## config.mk

```make
export PLATFORM = ihp-sg13g2
export DESIGN_NAME = ram_loader_flat
export DESIGN_NICKNAME = d
export VERILOG_FILES = /design/src/rtl/ram_loader_if.sv /design/src/rtl/ram_loader.sv /design/src/flat_wrapper.sv
export SDC_FILE = /design/constraint.sdc
export NUM_CORES = 1
export LEC_CHECK = 0
export ABC_AREA = 1
export BUFFER_PORTS_ARGS = -buffer_cell sg13g2_buf_4
export CORE_MARGIN = 20
export CORE_UTILIZATION = 40
export DETAILED_ROUTE_END_ITERATION = 8
export GPL_ROUTABILITY_DRIVEN = 0
export HOLD_SLACK_MARGIN = 0.15
export PLACE_DENSITY = 0.72
export SYNTH_ARGS = -nofsm -noshare
export SYNTH_HDL_FRONTEND = slang
export SYNTH_SLANG_ARGS = --single-unit
```

## constraint.sdc

```tcl
create_clock -name clk -period 1.16 [get_ports clk]
set_input_delay 0.232 -clock clk [delete_from_list [all_inputs] [get_ports clk]]
set_output_delay 0.232 -clock clk [all_outputs]
set_load 0.02 [all_outputs]
```

## src/rtl/ram_loader_if.sv

```systemverilog
// Stream, control and read-port bundle for ram_loader.
// The master side drives the stream and controls; the slave side is the loader itself.
interface ram_loader_if #(
  parameter int DATA_WIDTH = 8,
  parameter int ADDR_WIDTH = 3
);
  logic                  start;
  logic [ADDR_WIDTH-1:0] base_addr;
  logic [ADDR_WIDTH:0]   length;
  logic                  in_valid;
  logic [DATA_WIDTH-1:0] in_data;
  logic                  in_ready;
  logic [ADDR_WIDTH-1:0] read_addr;
  logic [DATA_WIDTH-1:0] read_data;
  logic                  busy;
  logic                  done;
  logic [ADDR_WIDTH:0]   wr_count;
  logic [DATA_WIDTH-1:0] checksum;

  modport master (
    output start, base_addr, length, in_valid, in_data, read_addr,
    input  in_ready, read_data, busy, done, wr_count, checksum
  );

  modport slave (
    input  start, base_addr, length, in_valid, in_data, read_addr,
    output in_ready, read_data, busy, done, wr_count, checksum
  );
endinterface

```

## src/rtl/ram_loader.sv

```systemverilog
// Run-time loader for a small combinational-read lookup RAM: writes a valid/ready stream
// to consecutive addresses. Define RAM_LOADER_CHECKSUM_EN to add the running checksum.
module ram_loader #(
  parameter int DATA_WIDTH = 8,
  parameter int ADDR_WIDTH = 3
) (
  input  logic         clk,
  input  logic         rst,
  ram_loader_if.slave  bus
);
  localparam int DEPTH = 2 ** ADDR_WIDTH;
  localparam logic [ADDR_WIDTH:0] DEPTH_L = (ADDR_WIDTH + 1)'(DEPTH);
  localparam logic [ADDR_WIDTH:0] ONE_L   = (ADDR_WIDTH + 1)'(1);

  typedef enum logic [1:0] {
    IDLE = 2'd0,
    LOAD = 2'd1,
    DONE = 2'd2
  } state_t;

  state_t                state;
  logic [ADDR_WIDTH-1:0] cur_addr;
  logic [ADDR_WIDTH:0]   len;
  logic [ADDR_WIDTH:0]   wr_count_r;
  logic                  in_ready_r;
  logic                  busy_r;
  logic                  done_r;
  logic                  xfer;
  logic [DATA_WIDTH-1:0] mem [DEPTH];

  // A request longer than the array would overwrite its own first words.
  function automatic logic [ADDR_WIDTH:0] clamp_len(input logic [ADDR_WIDTH:0] l);
    return (l > DEPTH_L) ? DEPTH_L : l;
  endfunction

  // Reset wins over a word presented on the same edge.
  assign xfer = in_ready_r && bus.in_valid && !rst;

  always_ff @(posedge clk) begin
    if (rst) begin
      state      <= IDLE;
      in_ready_r <= 1'b0;
      busy_r     <= 1'b0;
      done_r     <= 1'b0;
      wr_count_r <= '0;
    end else begin
      case (state)
        IDLE: begin
          done_r <= 1'b0;
          if (bus.start) begin
            cur_addr   <= bus.base_addr;
            len        <= clamp_len(bus.length);
            wr_count_r <= '0;
            busy_r     <= 1'b1;
            if (clamp_len(bus.length) == '0) begin
              state  <= DONE;
              done_r <= 1'b1;
            end else begin
              state      <= LOAD;
              in_ready_r <= 1'b1;
            end
          end
        end
        LOAD: begin
          if (xfer) begin
            cur_addr   <= cur_addr + 1'b1;
            wr_count_r <= wr_count_r + ONE_L;
            if (wr_count_r + ONE_L == len) begin
              state      <= DONE;
              in_ready_r <= 1'b0;
              done_r     <= 1'b1;
            end
          end
        end
        DONE: begin
          state  <= IDLE;
          done_r <= 1'b0;
          busy_r <= 1'b0;
        end
        default: begin
          state      <= IDLE;
          in_ready_r <= 1'b0;
          busy_r     <= 1'b0;
          done_r     <= 1'b0;
        end
      endcase
    end
  end

  // Storage is deliberately left uninitialised by reset.
  always_ff @(posedge clk) begin
    if (xfer) mem[cur_addr] <= bus.in_data;
  end

  assign bus.read_data = mem[bus.read_addr];
  assign bus.in_ready  = in_ready_r;
  assign bus.busy      = busy_r;
  assign bus.done      = done_r;
  assign bus.wr_count  = wr_count_r;

`ifdef RAM_LOADER_CHECKSUM_EN
  logic [DATA_WIDTH-1:0] checksum_r;

  always_ff @(posedge clk) begin
    if (rst) begin
      checksum_r <= '0;
    end else if (state == IDLE && bus.start) begin
      checksum_r <= '0;
    end else if (xfer) begin
      checksum_r <= checksum_r + bus.in_data;
    end
  end

  assign bus.checksum = checksum_r;
`else
  assign bus.checksum = '0;
`endif
endmodule

```

## src/flat_wrapper.sv

```systemverilog
// flat-port wrapper written by rule: the top's interface ports become plain ports
module ram_loader_flat 
#(
  parameter int DATA_WIDTH = 8,
  parameter int ADDR_WIDTH = 3
)
  (clk, rst, bus_start, bus_base_addr, bus_length, bus_in_valid, bus_in_data, bus_read_addr, bus_in_ready, bus_read_data, bus_busy, bus_done, bus_wr_count, bus_checksum);
  ram_loader_if #(.DATA_WIDTH(DATA_WIDTH), .ADDR_WIDTH(ADDR_WIDTH)) bus_i ();
  input  logic clk;
  input  logic rst;
  input wire logic [$bits(bus_i.start)-1:0] bus_start;
  input wire logic [$bits(bus_i.base_addr)-1:0] bus_base_addr;
  input wire logic [$bits(bus_i.length)-1:0] bus_length;
  input wire logic [$bits(bus_i.in_valid)-1:0] bus_in_valid;
  input wire logic [$bits(bus_i.in_data)-1:0] bus_in_data;
  input wire logic [$bits(bus_i.read_addr)-1:0] bus_read_addr;
  output wire logic [$bits(bus_i.in_ready)-1:0] bus_in_ready;
  output wire logic [$bits(bus_i.read_data)-1:0] bus_read_data;
  output wire logic [$bits(bus_i.busy)-1:0] bus_busy;
  output wire logic [$bits(bus_i.done)-1:0] bus_done;
  output wire logic [$bits(bus_i.wr_count)-1:0] bus_wr_count;
  output wire logic [$bits(bus_i.checksum)-1:0] bus_checksum;
  assign bus_i.start = bus_start;
  assign bus_i.base_addr = bus_base_addr;
  assign bus_i.length = bus_length;
  assign bus_i.in_valid = bus_in_valid;
  assign bus_i.in_data = bus_in_data;
  assign bus_i.read_addr = bus_read_addr;
  assign bus_in_ready = bus_i.in_ready;
  assign bus_read_data = bus_i.read_data;
  assign bus_busy = bus_i.busy;
  assign bus_done = bus_i.done;
  assign bus_wr_count = bus_i.wr_count;
  assign bus_checksum = bus_i.checksum;
  ram_loader #(.DATA_WIDTH(DATA_WIDTH), .ADDR_WIDTH(ADDR_WIDTH)) u_core (.clk(clk), .rst(rst), .bus(bus_i));
endmodule
```

==> results of run 1 <==
-- layout make-up --
type	instances	area (sq um)	area share (%)
Inverter	43	277.6	2.972
Timing Repair Buffer	103	1297	13.89
Sequential cell	80	3945	42.23
Clock buffer	17	391.9	4.196
Multi-Input combinational cell	308	2791	29.88
Tie cell	88	638.7	6.838
-- cells by family after synthesis --
| kind of cell | synth area share [%] |
|---|---|
| and+or+nand+nor | 16.37 |
| AOI/OAI and AO/OA | 18.72 |
| DFF | 54.49 |
| buffers and inverters | 7.795 |
| muxes | 2.018 |
| xor gates and xnor gates | 0.4036 |
| other | 0.2018 |
-- how the worst max path moves through the flow --
| stage | startpoint | end | slack [ps] | cells after the start |
|---|---|---|---|---|
| final | u_core.mem[3][4] | bus_read_data[4] | -70 | 6 |
| after global placement | bus_read_addr[2] | bus_read_data[7] | -50 | 9 |
| after CTS | u_core.mem[3][7] | bus_read_data[7] | -70 | 6 |
| after global routing | u_core.mem[3][4] | bus_read_data[4] | -160 | 6 |
| after detailed placement | bus_read_addr[2] | bus_read_data[4] | -70 | 9 |
| after floorplan | bus_read_addr[2] | bus_read_data[3] | 9 | 7 |
-- cells in the final DEF, fill, tap and decap left out, types with 15 or more instances in the layout --
cell type  count
a21oi_2       15
buf_1         26
buf_2         23
buf_4         35
buf_8         27
dfrbpq_1      66
inv_1         27
nand2_1       85
nor2_1        29
o21ai_1      119
tiehi         80
-- what timing repair did --
| item | 4_1_cts | 5_1_grt |
|---|---|---|
| setup buffers | 14 | 5 |
| hold buffers | 9 | 0 |
| pin swaps | 10 | 7 |
| cloned | 0 | 0 |
| resized for setup | 46 | 13 |
| hold endpoints to repair | 10 | 0 |
| endpoints found under the setup margin | 8 | 17 |
-- flip-flops by register name (all words and copies together) (netlist names) --
signal	flops
u_core.mem	64
u_core.bus.wr_count	4
u_core.len	4
u_core.cur_addr	3
u_core.state	2
u_core.bus.busy	1
u_core.bus.done	1
u_core.bus.in_ready	1
-- per-layer routing --
| layer | global-route usage (%) | wire [um] | vias to the layer above |
|---|---|---|---|
| Metal2 | 17.50 | 7940 | 1539 |
| Metal5 | 0 | 0 | - |
| Metal4 | 0.1775 | 613 | 0 |
| Metal3 | 8.854 | 5406 | 93 |
| Metal1 | - | - | 1840 |
-- through the flow --
step	utilization, %	worst slack (ps)
floorplan	-	8.513
global placement	48.96	-45.48
detailed placement	48.96	-73.93
CTS	53.83	-69.72
global route	54.27	-161.0
finish	54.27	-67.68
-- critical path, delay by kind of cell (launching register included) --
family | cells | cell delay, ps
AOI/OAI and AO/OA | 3 | 200
buffers and inverters | 2 | 140
DFF | 1 | 190
muxes | 1 | 140
-- power groups by stage --
stage,Clock (uW),Combinational (uW),Sequential [uW]
floorplan,0,745,5020
global placement,0,1030,5110
detailed placement,0,1070,5130
CTS,1770,1270,5120
global route,1890,1450,5180
finish,1740,1300,5130
==> impl_summary.log, run 1 <==
INFO  metric run_status = finished with violations
INFO  metric failed_checks = max-fanout violations, negative setup slack
INFO  metric clockBufferDepth = 2
INFO  metric final.min_clock_period = 1228 ps
INFO  metric worstHoldStart = bus_in_data[0]
INFO  metric cellInternalPower = 6461 uW
INFO  metric power.share.combinational = 15.9%
INFO  metric worstRegToRegCells = 10
INFO  metric cp.required = 930 ps
INFO  metric cp_common_cell = o21ai_1
INFO  metric syn_inst = 462
INFO  metric i_o_pin_cnt = 45
INFO  metric chipWidth = 174.1 um
INFO  metric final_cell_count_no_fill = 639
INFO  metric worst_clock_skew = 3.536 ps
INFO  metric clock_power_share = 21.3%
INFO  metric gr-usage-all-layers = 6.364%
INFO  metric routed_wl = 13960 um
INFO  metric fin_nets = 663
INFO  metric grt_pass1_vias = 3430
INFO  metric yosysTopAreaCellShare = 54.49%
INFO  metric layout-drive-gt1-share = 22.85%
INFO  metric critical_path_class = flip-flop to output port
INFO  metric cellLeakagePower = 0.5463 uW
INFO  metric start_kind = flip-flop
INFO  metric postLayoutSetupSlackWorst = -67.68 ps
INFO  metric post_synth_instance_area = 7192 sq um
INFO  metric max-cap-violations = 0
INFO  metric crit_path_top_delay_cell = dfrbpq_2
INFO  metric postSynthRegisterBits = 80
INFO  metric fp.coreArea = 17210 sq um
INFO  metric synth.top_cells.by_count = o21ai_1 (119), nand2_1 (87), dfrbpq_1 (80), inv_1 (42), nor2_1 (30)
INFO  metric num_vias = 3472
INFO  metric fanout_violations = 1
INFO  metric r2r_setup_slack = 90 ps
INFO  metric grt_overflow_total = 0
INFO  metric number_of_placed_instances_with_taps_included = 594
INFO  metric setup_viol_count_final = 8
INFO  metric timing.hold.ws = 222.7 ps
INFO  metric detail_route.wl_per_cell = 21.85 um
INFO  metric antenna-diode-count = 0
INFO  metric die_h = 174.1 um
INFO  metric r2r_end = u_core.bus.in_ready
INFO  metric route.detailed.drc = 0
INFO  metric route.detailed.vias_per_inst = 5.433
INFO  metric reported_net_switching_power = 1702 uW
INFO  metric tap_cells = 0
INFO  metric clkSlewWorstSetupHoldPaths = 30 ps
INFO  metric place_area = 8426 sq um
INFO  metric sequential_power_share = 62.8%
INFO  metric synth.avg_cell_area = 15.57 sq um
INFO  metric detailedPlacementHpwl = 10580 um
INFO  metric finalPower = 8164 uW
INFO  metric layout.cell_area.non_filler = 9341 sq um
INFO  metric clock_latency = 330 ps
INFO  metric drt_first_pass_iters = 5
INFO  metric pwr_density_cell = 874.0 nW/um^2
INFO  metric post_synth_main_area_contributors = dfrbpq_1 (54%), o21ai_1 (15%), nand2_1 (8.8%), a21oi_1 (3.4%), inv_1 (3.2%)
INFO  metric yosys_warnings = 1
INFO  metric synth_most_common_cell = o21ai_1
INFO  metric cts.sink_count = 80
INFO  metric holdPathStages = 3
INFO  metric timing.rr.start = u_core.bus.in_ready
INFO  metric final-hold-violation-count = 0
INFO  metric ys.flop_type = dfrbpq_1
INFO  metric cts_made_buffers = 17
INFO  metric grt_antenna_before_repair = 0
INFO  metric placementRows = 34
INFO  metric netSwitchingFraction = 20.85%
INFO  metric tritoncts = done
INFO  metric min_period_over_period = 105.8%
INFO  metric max-slew-margin-rel = 87.73%
INFO  metric die-area = 30310 sq um
INFO  metric finalMaxSlewViolations = 0
INFO  metric yosysTopAreaCell = dfrbpq_1
INFO  metric grt_first_pass_wirelength = 22150 um
INFO  metric cp_max_fo = 2
INFO  metric num-fill-cells = 976
INFO  metric crit_path_max_incr_delay = 190 ps
INFO  metric grt_setup_unrepaired = yes
INFO  metric syn_to_final_growth = 29.87%
INFO  metric finalSetupTns = -313.7 ps
INFO  metric min-delay-path-class = input port to flip-flop
INFO  metric ys_seq_area_share = 54.49%
INFO  metric vdd.ir_drop.worst = 17250 uV
INFO  metric worst-endpoint-arrival = 1000 ps
INFO  metric clockRootBuffer = buf_4
INFO  metric drt_iter0_drc = 194
INFO  metric floorplan.initialDensity = 41.79%
INFO  metric yosys.cell_types.count = 24
INFO  metric antenna_left = 0
INFO  metric buffer_ports.inserted = 36
INFO  metric grt_start_max_net_pins = 17
INFO  metric htree_num_levels = 4
INFO  metric worst-slew-pin-transition = 307.7 ps
INFO  metric achievable-frequency = 814.5 MHz
INFO  metric critical_path.cell_chain = inv_1 > a21oi_2 > o21ai_1 > o21ai_1 > mux2_1 > buf_8
INFO  metric worstHoldEndpoint = u_core.mem[6][0]
INFO  metric timing.critical_path.to_type = output port
(Power assumes the default switching activity.)
==> run 2: changes to the inputs <==
--- a/config.mk
+++ b/config.mk
@@ -12,7 +12,7 @@
 export DETAILED_ROUTE_END_ITERATION = 8
 export GPL_ROUTABILITY_DRIVEN = 0
 export HOLD_SLACK_MARGIN = 0.15
-export PLACE_DENSITY = 0.72
+export PLACE_DENSITY = 0.69
 export SYNTH_ARGS = -nofsm -noshare
 export SYNTH_HDL_FRONTEND = slang
 export SYNTH_SLANG_ARGS = --single-unit
==> constraint.sdc (replaced) <==
create_clock -name clk -period 1.34 [get_ports clk]
set_input_delay 0.268 -clock clk [delete_from_list [all_inputs] [get_ports clk]]
set_output_delay 0.268 -clock clk [all_outputs]
set_load 0.02 [all_outputs]
==> run 2 against run 1 <==
Net effect:
- worst setup slack improved by 120 ps
- the run ends with max-fanout violations unresolved
- core utilization decreased by 1.1 points
- largest power group unchanged
- die area unchanged
- critical path type is now input port to output port
- largest cell class unchanged
==> impl_summary.log, run 2 (synthesis gave the netlist of run 1 again) <==
INFO  metric run_status = finished with violations
INFO  metric failed_checks = max-fanout violations
INFO  metric die_h = 174.1 um
INFO  metric critical_path_class = input port to output port
INFO  metric crit_family = buffers and inverters
INFO  metric buffer_ports.inserted = 36
INFO  metric final_common_cell = o21ai_1
INFO  metric worstHoldStart = bus_base_addr[2]
INFO  metric detail_route.wl_per_cell = 20.75 um
INFO  metric clockRootBuffer = buf_4
INFO  metric clockBufferDepth = 2
INFO  metric power.share.combinational = 15.0%
INFO  metric clock_power_share = 21.4%
INFO  metric cp_max_fo = 7
INFO  metric vdd.ir_drop.worst = 6269 uV
INFO  metric number_of_placed_instances_with_taps_included = 595
INFO  metric layout.cell_area.non_filler = 9146 sq um
INFO  metric cellInternalPower = 5536 uW
INFO  metric route.detailed.drc = 0
INFO  metric cts_made_buffers = 17
INFO  metric layout-drive-gt1-share = 18.43%
INFO  metric final-hold-violation-count = 0
INFO  metric placementRows = 34
INFO  metric cellLeakagePower = 0.5564 uW
INFO  metric pwr_density_cell = 759.4 nW/um^2
INFO  metric worst-endpoint-arrival = 1020 ps
INFO  metric pre_cts_worst_setup_slack = 16.34 ps
INFO  metric worst-slew-pin-transition = 282.1 ps
INFO  metric htree_num_levels = 4
INFO  metric netSwitchingFraction = 20.29%
INFO  metric floorplan.initialDensity = 41.79%
INFO  metric worst_clock_skew = 2.575 ps
INFO  metric timing.critical_path.to_type = output port
INFO  metric antenna-diode-count = 0
INFO  metric drt_first_pass_iters = 4
INFO  metric crit_path_top_delay_cell = mux2_1
INFO  metric chipWidth = 174.1 um
INFO  metric detailedPlacementHpwl = 10150 um
INFO  metric bufs_and_invs_on_worst_path = 5
INFO  metric grt_pass1_vias = 3362
INFO  metric clock_latency = 340 ps
INFO  metric start_kind = input port
INFO  metric grt_setup_unrepaired = yes
INFO  metric final_core_util = 53.14%
INFO  metric tritoncts = done
INFO  metric antenna_left = 0
INFO  metric grt_start_max_net_pins = 17
INFO  metric fp.coreArea = 17210 sq um
INFO  metric final_cell_mix = o21ai_1 (119), nand2_1 (87), tiehi (80)
INFO  metric postLayoutSetupSlackWorst = 53.44 ps
INFO  metric min-delay-path-class = input port to flip-flop
INFO  metric num-fill-cells = 977
INFO  metric finalMaxSlewViolations = 0
INFO  metric route.detailed.vias_per_inst = 5.404
INFO  metric crit_path_max_incr_delay = 160 ps
INFO  metric drt_iter0_drc = 119
INFO  metric gr-usage-all-layers = 5.994%
INFO  metric crit_start = bus_read_addr[2]
INFO  metric fin_nets = 648
INFO  metric cts.sink_count = 80
INFO  metric tap_cells = 0
INFO  metric place_area = 8412 sq um
INFO  metric die-area = 30310 sq um
INFO  metric syn_to_final_growth = 27.17%
INFO  metric min_period_over_period = 96.01%
INFO  metric cp.required = 1070 ps
INFO  metric timing.rr.start = u_core.bus.wr_count[0]
INFO  metric max-slew-margin-rel = 88.75%
INFO  metric achievable-frequency = 777.3 MHz
INFO  metric sequential_power_share = 63.5%
INFO  metric final.min_clock_period = 1287 ps
INFO  metric register_name_with_the_most_flops = u_core.mem
INFO  metric i_o_pin_cnt = 45
INFO  metric largest_register_ff_count = 64
INFO  metric grt_overflow_total = 0
INFO  metric timing.hold.ws = 182.5 ps
INFO  metric routed_wl = 12950 um
INFO  metric fanout_violations = 1
INFO  metric setup_viol_count_final = 0
INFO  metric reported_net_switching_power = 1409 uW
INFO  metric critical_path.cell_chain = buf_4 > inv_2 > buf_8 > buf_1 > a21oi_1 > o21ai_1 > o21ai_1 > mux2_1 > buf_8
INFO  metric num_vias = 3372
INFO  metric clkSlewWorstSetupHoldPaths = 30 ps
INFO  metric grt_first_pass_wirelength = 20840 um
INFO  metric max-cap-violations = 0
INFO  metric grt_antenna_before_repair = 0
INFO  metric final_cell_count_no_fill = 624
run 2: cell count changes in the layout (fill, tap and decap cells not counted), sizes merged:
cell,delta
buf,-14
dlygate4sd3,-1
run 2: final timing paths:
check | end | cells past startpoint | slack [ps]
worst min-delay path | u_core.cur_addr[2] | 3 | 180
worst max register to register | u_core.bus.in_ready | 10 | 220
worst max-delay path | bus_read_data[6] | 9 | 50
worst min register to register | u_core.mem[1][4] | 2 | 290
run 2: area by class of cell:
cell class	count	area, sq um	share of cell area [%]
tie	88	638.7	6.983
sequential	80	3928	42.95
multi-input combinational	308	2774	30.33
clock buffer	17	391.9	4.285
inverter	43	268.5	2.936
timing repair buffer	88	1145	12.52
run 2: per-stage QoR:
| step | total power, uW | setup TNS [ps] |
|---|---|---|
| after floorplan | 4989 | 0 |
| after global placement | 5309 | 0 |
| after detailed placement | 5351 | 0 |
| after CTS | 6857 | 0 |
| after global routing | 7234 | -46.14 |
| final | 6946 | 0 |
run 2: timing repair:
action | 4_1_cts | 5_1_grt
hold buffers | 8 | 0
setup endpoints to repair | 0 | 10
setup buffers | 0 | 4
hold endpoints to repair | 8 | 0
resized for setup | 0 | 41
run 2: power by group through the flow:
| stage | registers, uW | clock network, uW | logic (uW) |
|---|---|---|---|
| finish | 4410 | 1490 | 1040 |
| global route | 4450 | 1610 | 1180 |
| CTS | 4390 | 1520 | 944 |
| detailed placement | 4430 | 0 | 925 |
| global placement | 4420 | 0 | 892 |
| floorplan | 4340 | 0 | 645 |
run 2: worst register-to-register path, stage by stage (launching register included):
cell and delay [ps]:
dfrbpq_1 240, buf_1 150, xnor2_1 90, nor2_1 70
nand3_1 70, nor2_1 60, nand2_1 80, nand2_2 60
nand3_1 70, nand2_1 50, a21oi_1 50
run 2: metal layers:
| metal | vias up | global-route usage (%) | wire length, um |
|---|---|---|---|
| Metal3 | 46 | 8.606 | 5149 |
| Metal5 | - | 0 | 0 |
| Metal1 | 1812 | - | - |
| Metal4 | 0 | 0 | 172 |
| Metal2 | 1514 | 16.30 | 7624 |
==> run 3: changes to the inputs <==
--- a/config.mk
+++ b/config.mk
@@ -12,7 +12,7 @@
 export DETAILED_ROUTE_END_ITERATION = 8
 export GPL_ROUTABILITY_DRIVEN = 0
 export HOLD_SLACK_MARGIN = 0.15
-export PLACE_DENSITY = 0.69
+export PLACE_DENSITY = 0.72
 export SYNTH_ARGS = -nofsm -noshare
 export SYNTH_HDL_FRONTEND = slang
 export SYNTH_SLANG_ARGS = --single-unit
==> constraint.sdc (replaced) <==
create_clock -name clk -period 1.1 [get_ports clk]
set_input_delay 0.22 -clock clk [delete_from_list [all_inputs] [get_ports clk]]
set_output_delay 0.22 -clock clk [all_outputs]
set_load 0.02 [all_outputs]
==> run 3 against run 2 <==
Net effect:
- the flow finishes with violations (max-fanout violations, negative setup slack)
- global-route usage rose by 0.087 points
- register-to-register slack got worse by 180 ps
- sequential share of layout area fell by 1.2 points
- via count rose by 2.3%
- first-iteration DRC count fell by 2.5%
- critical path depth did not move
- combinational power rose by 31%
- non-clock buffer count rose by 20
- core utilization rose by 1.7 points
- die area did not move
- worst hold slack improved by 29 ps
- critical endpoint unchanged
==> impl_summary.log, run 3 (synthesis gave the netlist of run 1 again) <==
INFO  metric seqCellArea = 3941 sq um
INFO  metric clockBufferDepth = 2
INFO  metric critical_path.cell_chain = buf_4 > inv_1 > buf_8 > buf_4 > a21oi_2 > o21ai_1 > o21ai_1 > mux2_2 > buf_8
INFO  metric postLayoutSetupSlackWorst = -105.5 ps
INFO  metric routed_wl = 13590 um
INFO  metric route.detailed.drc = 0
INFO  metric clkSlewWorstSetupHoldPaths = 30 ps
INFO  metric num-fill-cells = 952
INFO  metric worst-slew-pin-transition = 329.8 ps
INFO  metric multi_input_area = 2820 sq um
INFO  metric detail_route.wl_per_cell = 21.10 um
INFO  metric crit_path_top_delay_cell = mux2_2
INFO  metric grt_overflow_total = 0
INFO  metric max-slew-margin-rel = 86.85%
INFO  metric grt_start_max_net_pins = 17
INFO  metric syn_to_final_growth = 31.13%
INFO  metric failed_checks = max-fanout violations, negative setup slack
INFO  metric setup_viol_count_final = 8
INFO  metric min-delay-path-class = input port to flip-flop
INFO  metric i_o_pin_cnt = 45
INFO  metric final_cell_mix = o21ai_1 (119), nand2_1 (85), tiehi (80)
INFO  metric fanout_violations = 1
INFO  metric clock_latency = 330 ps
INFO  metric antenna_left = 0
INFO  metric fin_nets = 668
INFO  metric grt_first_pass_wirelength = 21440 um
INFO  metric grt_pass1_vias = 3458
INFO  metric final.min_clock_period = 1205 ps
INFO  metric number_of_placed_instances_with_taps_included = 599
INFO  metric detailedPlacementHpwl = 10120 um
INFO  metric max-cap-violations = 0
INFO  metric cp.required = 880 ps
INFO  metric antenna-diode-count = 0
INFO  metric chipWidth = 174.1 um
INFO  metric cts.sink_count = 80
INFO  metric grt_antenna_before_repair = 0
INFO  metric tap_cells = 0
INFO  metric cts_made_buffers = 17
INFO  metric pwr_density_cell = 909.6 nW/um^2
INFO  metric finalMaxSlewViolations = 0
INFO  metric htree_num_levels = 4
INFO  metric buffer_ports.inserted = 36
INFO  metric fp.coreArea = 17210 sq um
INFO  metric layout-drive-gt1-share = 24.38%
INFO  metric worst_clock_skew = 4.695 ps
INFO  metric crit_path_max_incr_delay = 160 ps
INFO  metric finalPower = 8579 uW
INFO  metric num_vias = 3450
INFO  metric grt_setup_unrepaired = yes
INFO  metric timing.critical_path.to_type = output port
INFO  metric drt_iter0_drc = 116
INFO  metric min_period_over_period = 109.6%
INFO  metric pre_cts_worst_setup_slack = -110.8 ps
INFO  metric largest_register_ff_count = 64
INFO  metric clockRootBuffer = buf_4
INFO  metric die-area = 30310 sq um
INFO  metric floorplan.initialDensity = 41.79%
INFO  metric register_name_with_the_most_flops = u_core.mem
INFO  metric route.detailed.vias_per_inst = 5.357
INFO  metric gr-usage-all-layers = 6.081%
INFO  metric die_h = 174.1 um
INFO  metric achievable-frequency = 829.5 MHz
INFO  metric placementRows = 34
INFO  metric final_cell_count_no_fill = 644
INFO  metric final_common_cell = o21ai_1
INFO  metric cp_max_fo = 8
INFO  metric worst-endpoint-arrival = 990 ps
INFO  metric critical_path_class = input port to output port
INFO  metric run_status = finished with violations
INFO  metric cellLeakagePower = 0.5472 uW
INFO  metric vdd.ir_drop.worst = 9422 uV
INFO  metric final-hold-violation-count = 0
INFO  metric drt_first_pass_iters = 4
INFO  metric start_kind = input port
INFO  metric tritoncts = done
[run 3: critical path: cells and delay by family]
| family | cells | cell delay, ps |
|---|---|---|
| compound gates | 3 | 200 |
| buf+inv | 5 | 400 |
| mux | 1 | 160 |
[run 3: area by class of cell]
cell class | count | share of cell area [%]
clock buffer | 17 | 4.155
timing repair buffer | 108 | 14.43
multi-input combinational | 308 | 29.90
inverter | 43 | 2.963
tie | 88 | 6.772
sequential | 80 | 41.79
[run 3: report_power, final]
part / total (uW) / switching [uW] / internal (uW)
sequential: 5390 / 316 / 5070
clock: 1830 / 736 / 1090
combinational: 1360 / 715 / 647
[run 3: metrics by stage]
stage,utilization (%),hold WS (ps),TNS (ps),area (sq um)
finish,54.80,211.9,-689.8,9431
floorplan,-,267.7,0,7858
global placement,49.17,278.3,-1569,8462
detailed placement,49.17,282.0,-3260,8462
CTS,54.06,196.2,-808.0,9304
global route,54.80,210.5,-1510,9431
[run 3: path summary, 6_finish.rpt]
kind	end	depth (start not counted)	from	slack (ps)
setup / recovery	bus_read_data[6]	9	bus_read_addr[2]	-110
hold / removal	u_core.mem[0][6]	3	bus_in_data[6]	210
setup reg to reg	u_core.bus.done	10	u_core.bus.in_ready	40
hold reg to reg	u_core.mem[5][7]	2	u_core.mem[5][7]	290
[run 3: timing repair]
action | 4_1_cts | 5_1_grt
endpoints found under the setup margin | 15 | 47
hold buffers | 9 | 0
pin swaps | 10 | 10
resized for setup | 51 | 21
hold endpoints to repair | 10 | 0
setup buffers | 12 | 7
cloned | 0 | 0
[run 3: metal layers]
metal | share of wire, % | GRT usage (%) | wire, um
Metal2 | 58 | 16.17 | 7883
Metal4 | 1.9 | 0 | 259
Metal3 | 40 | 9.013 | 5405
Metal5 | 0.28 | 0 | 38
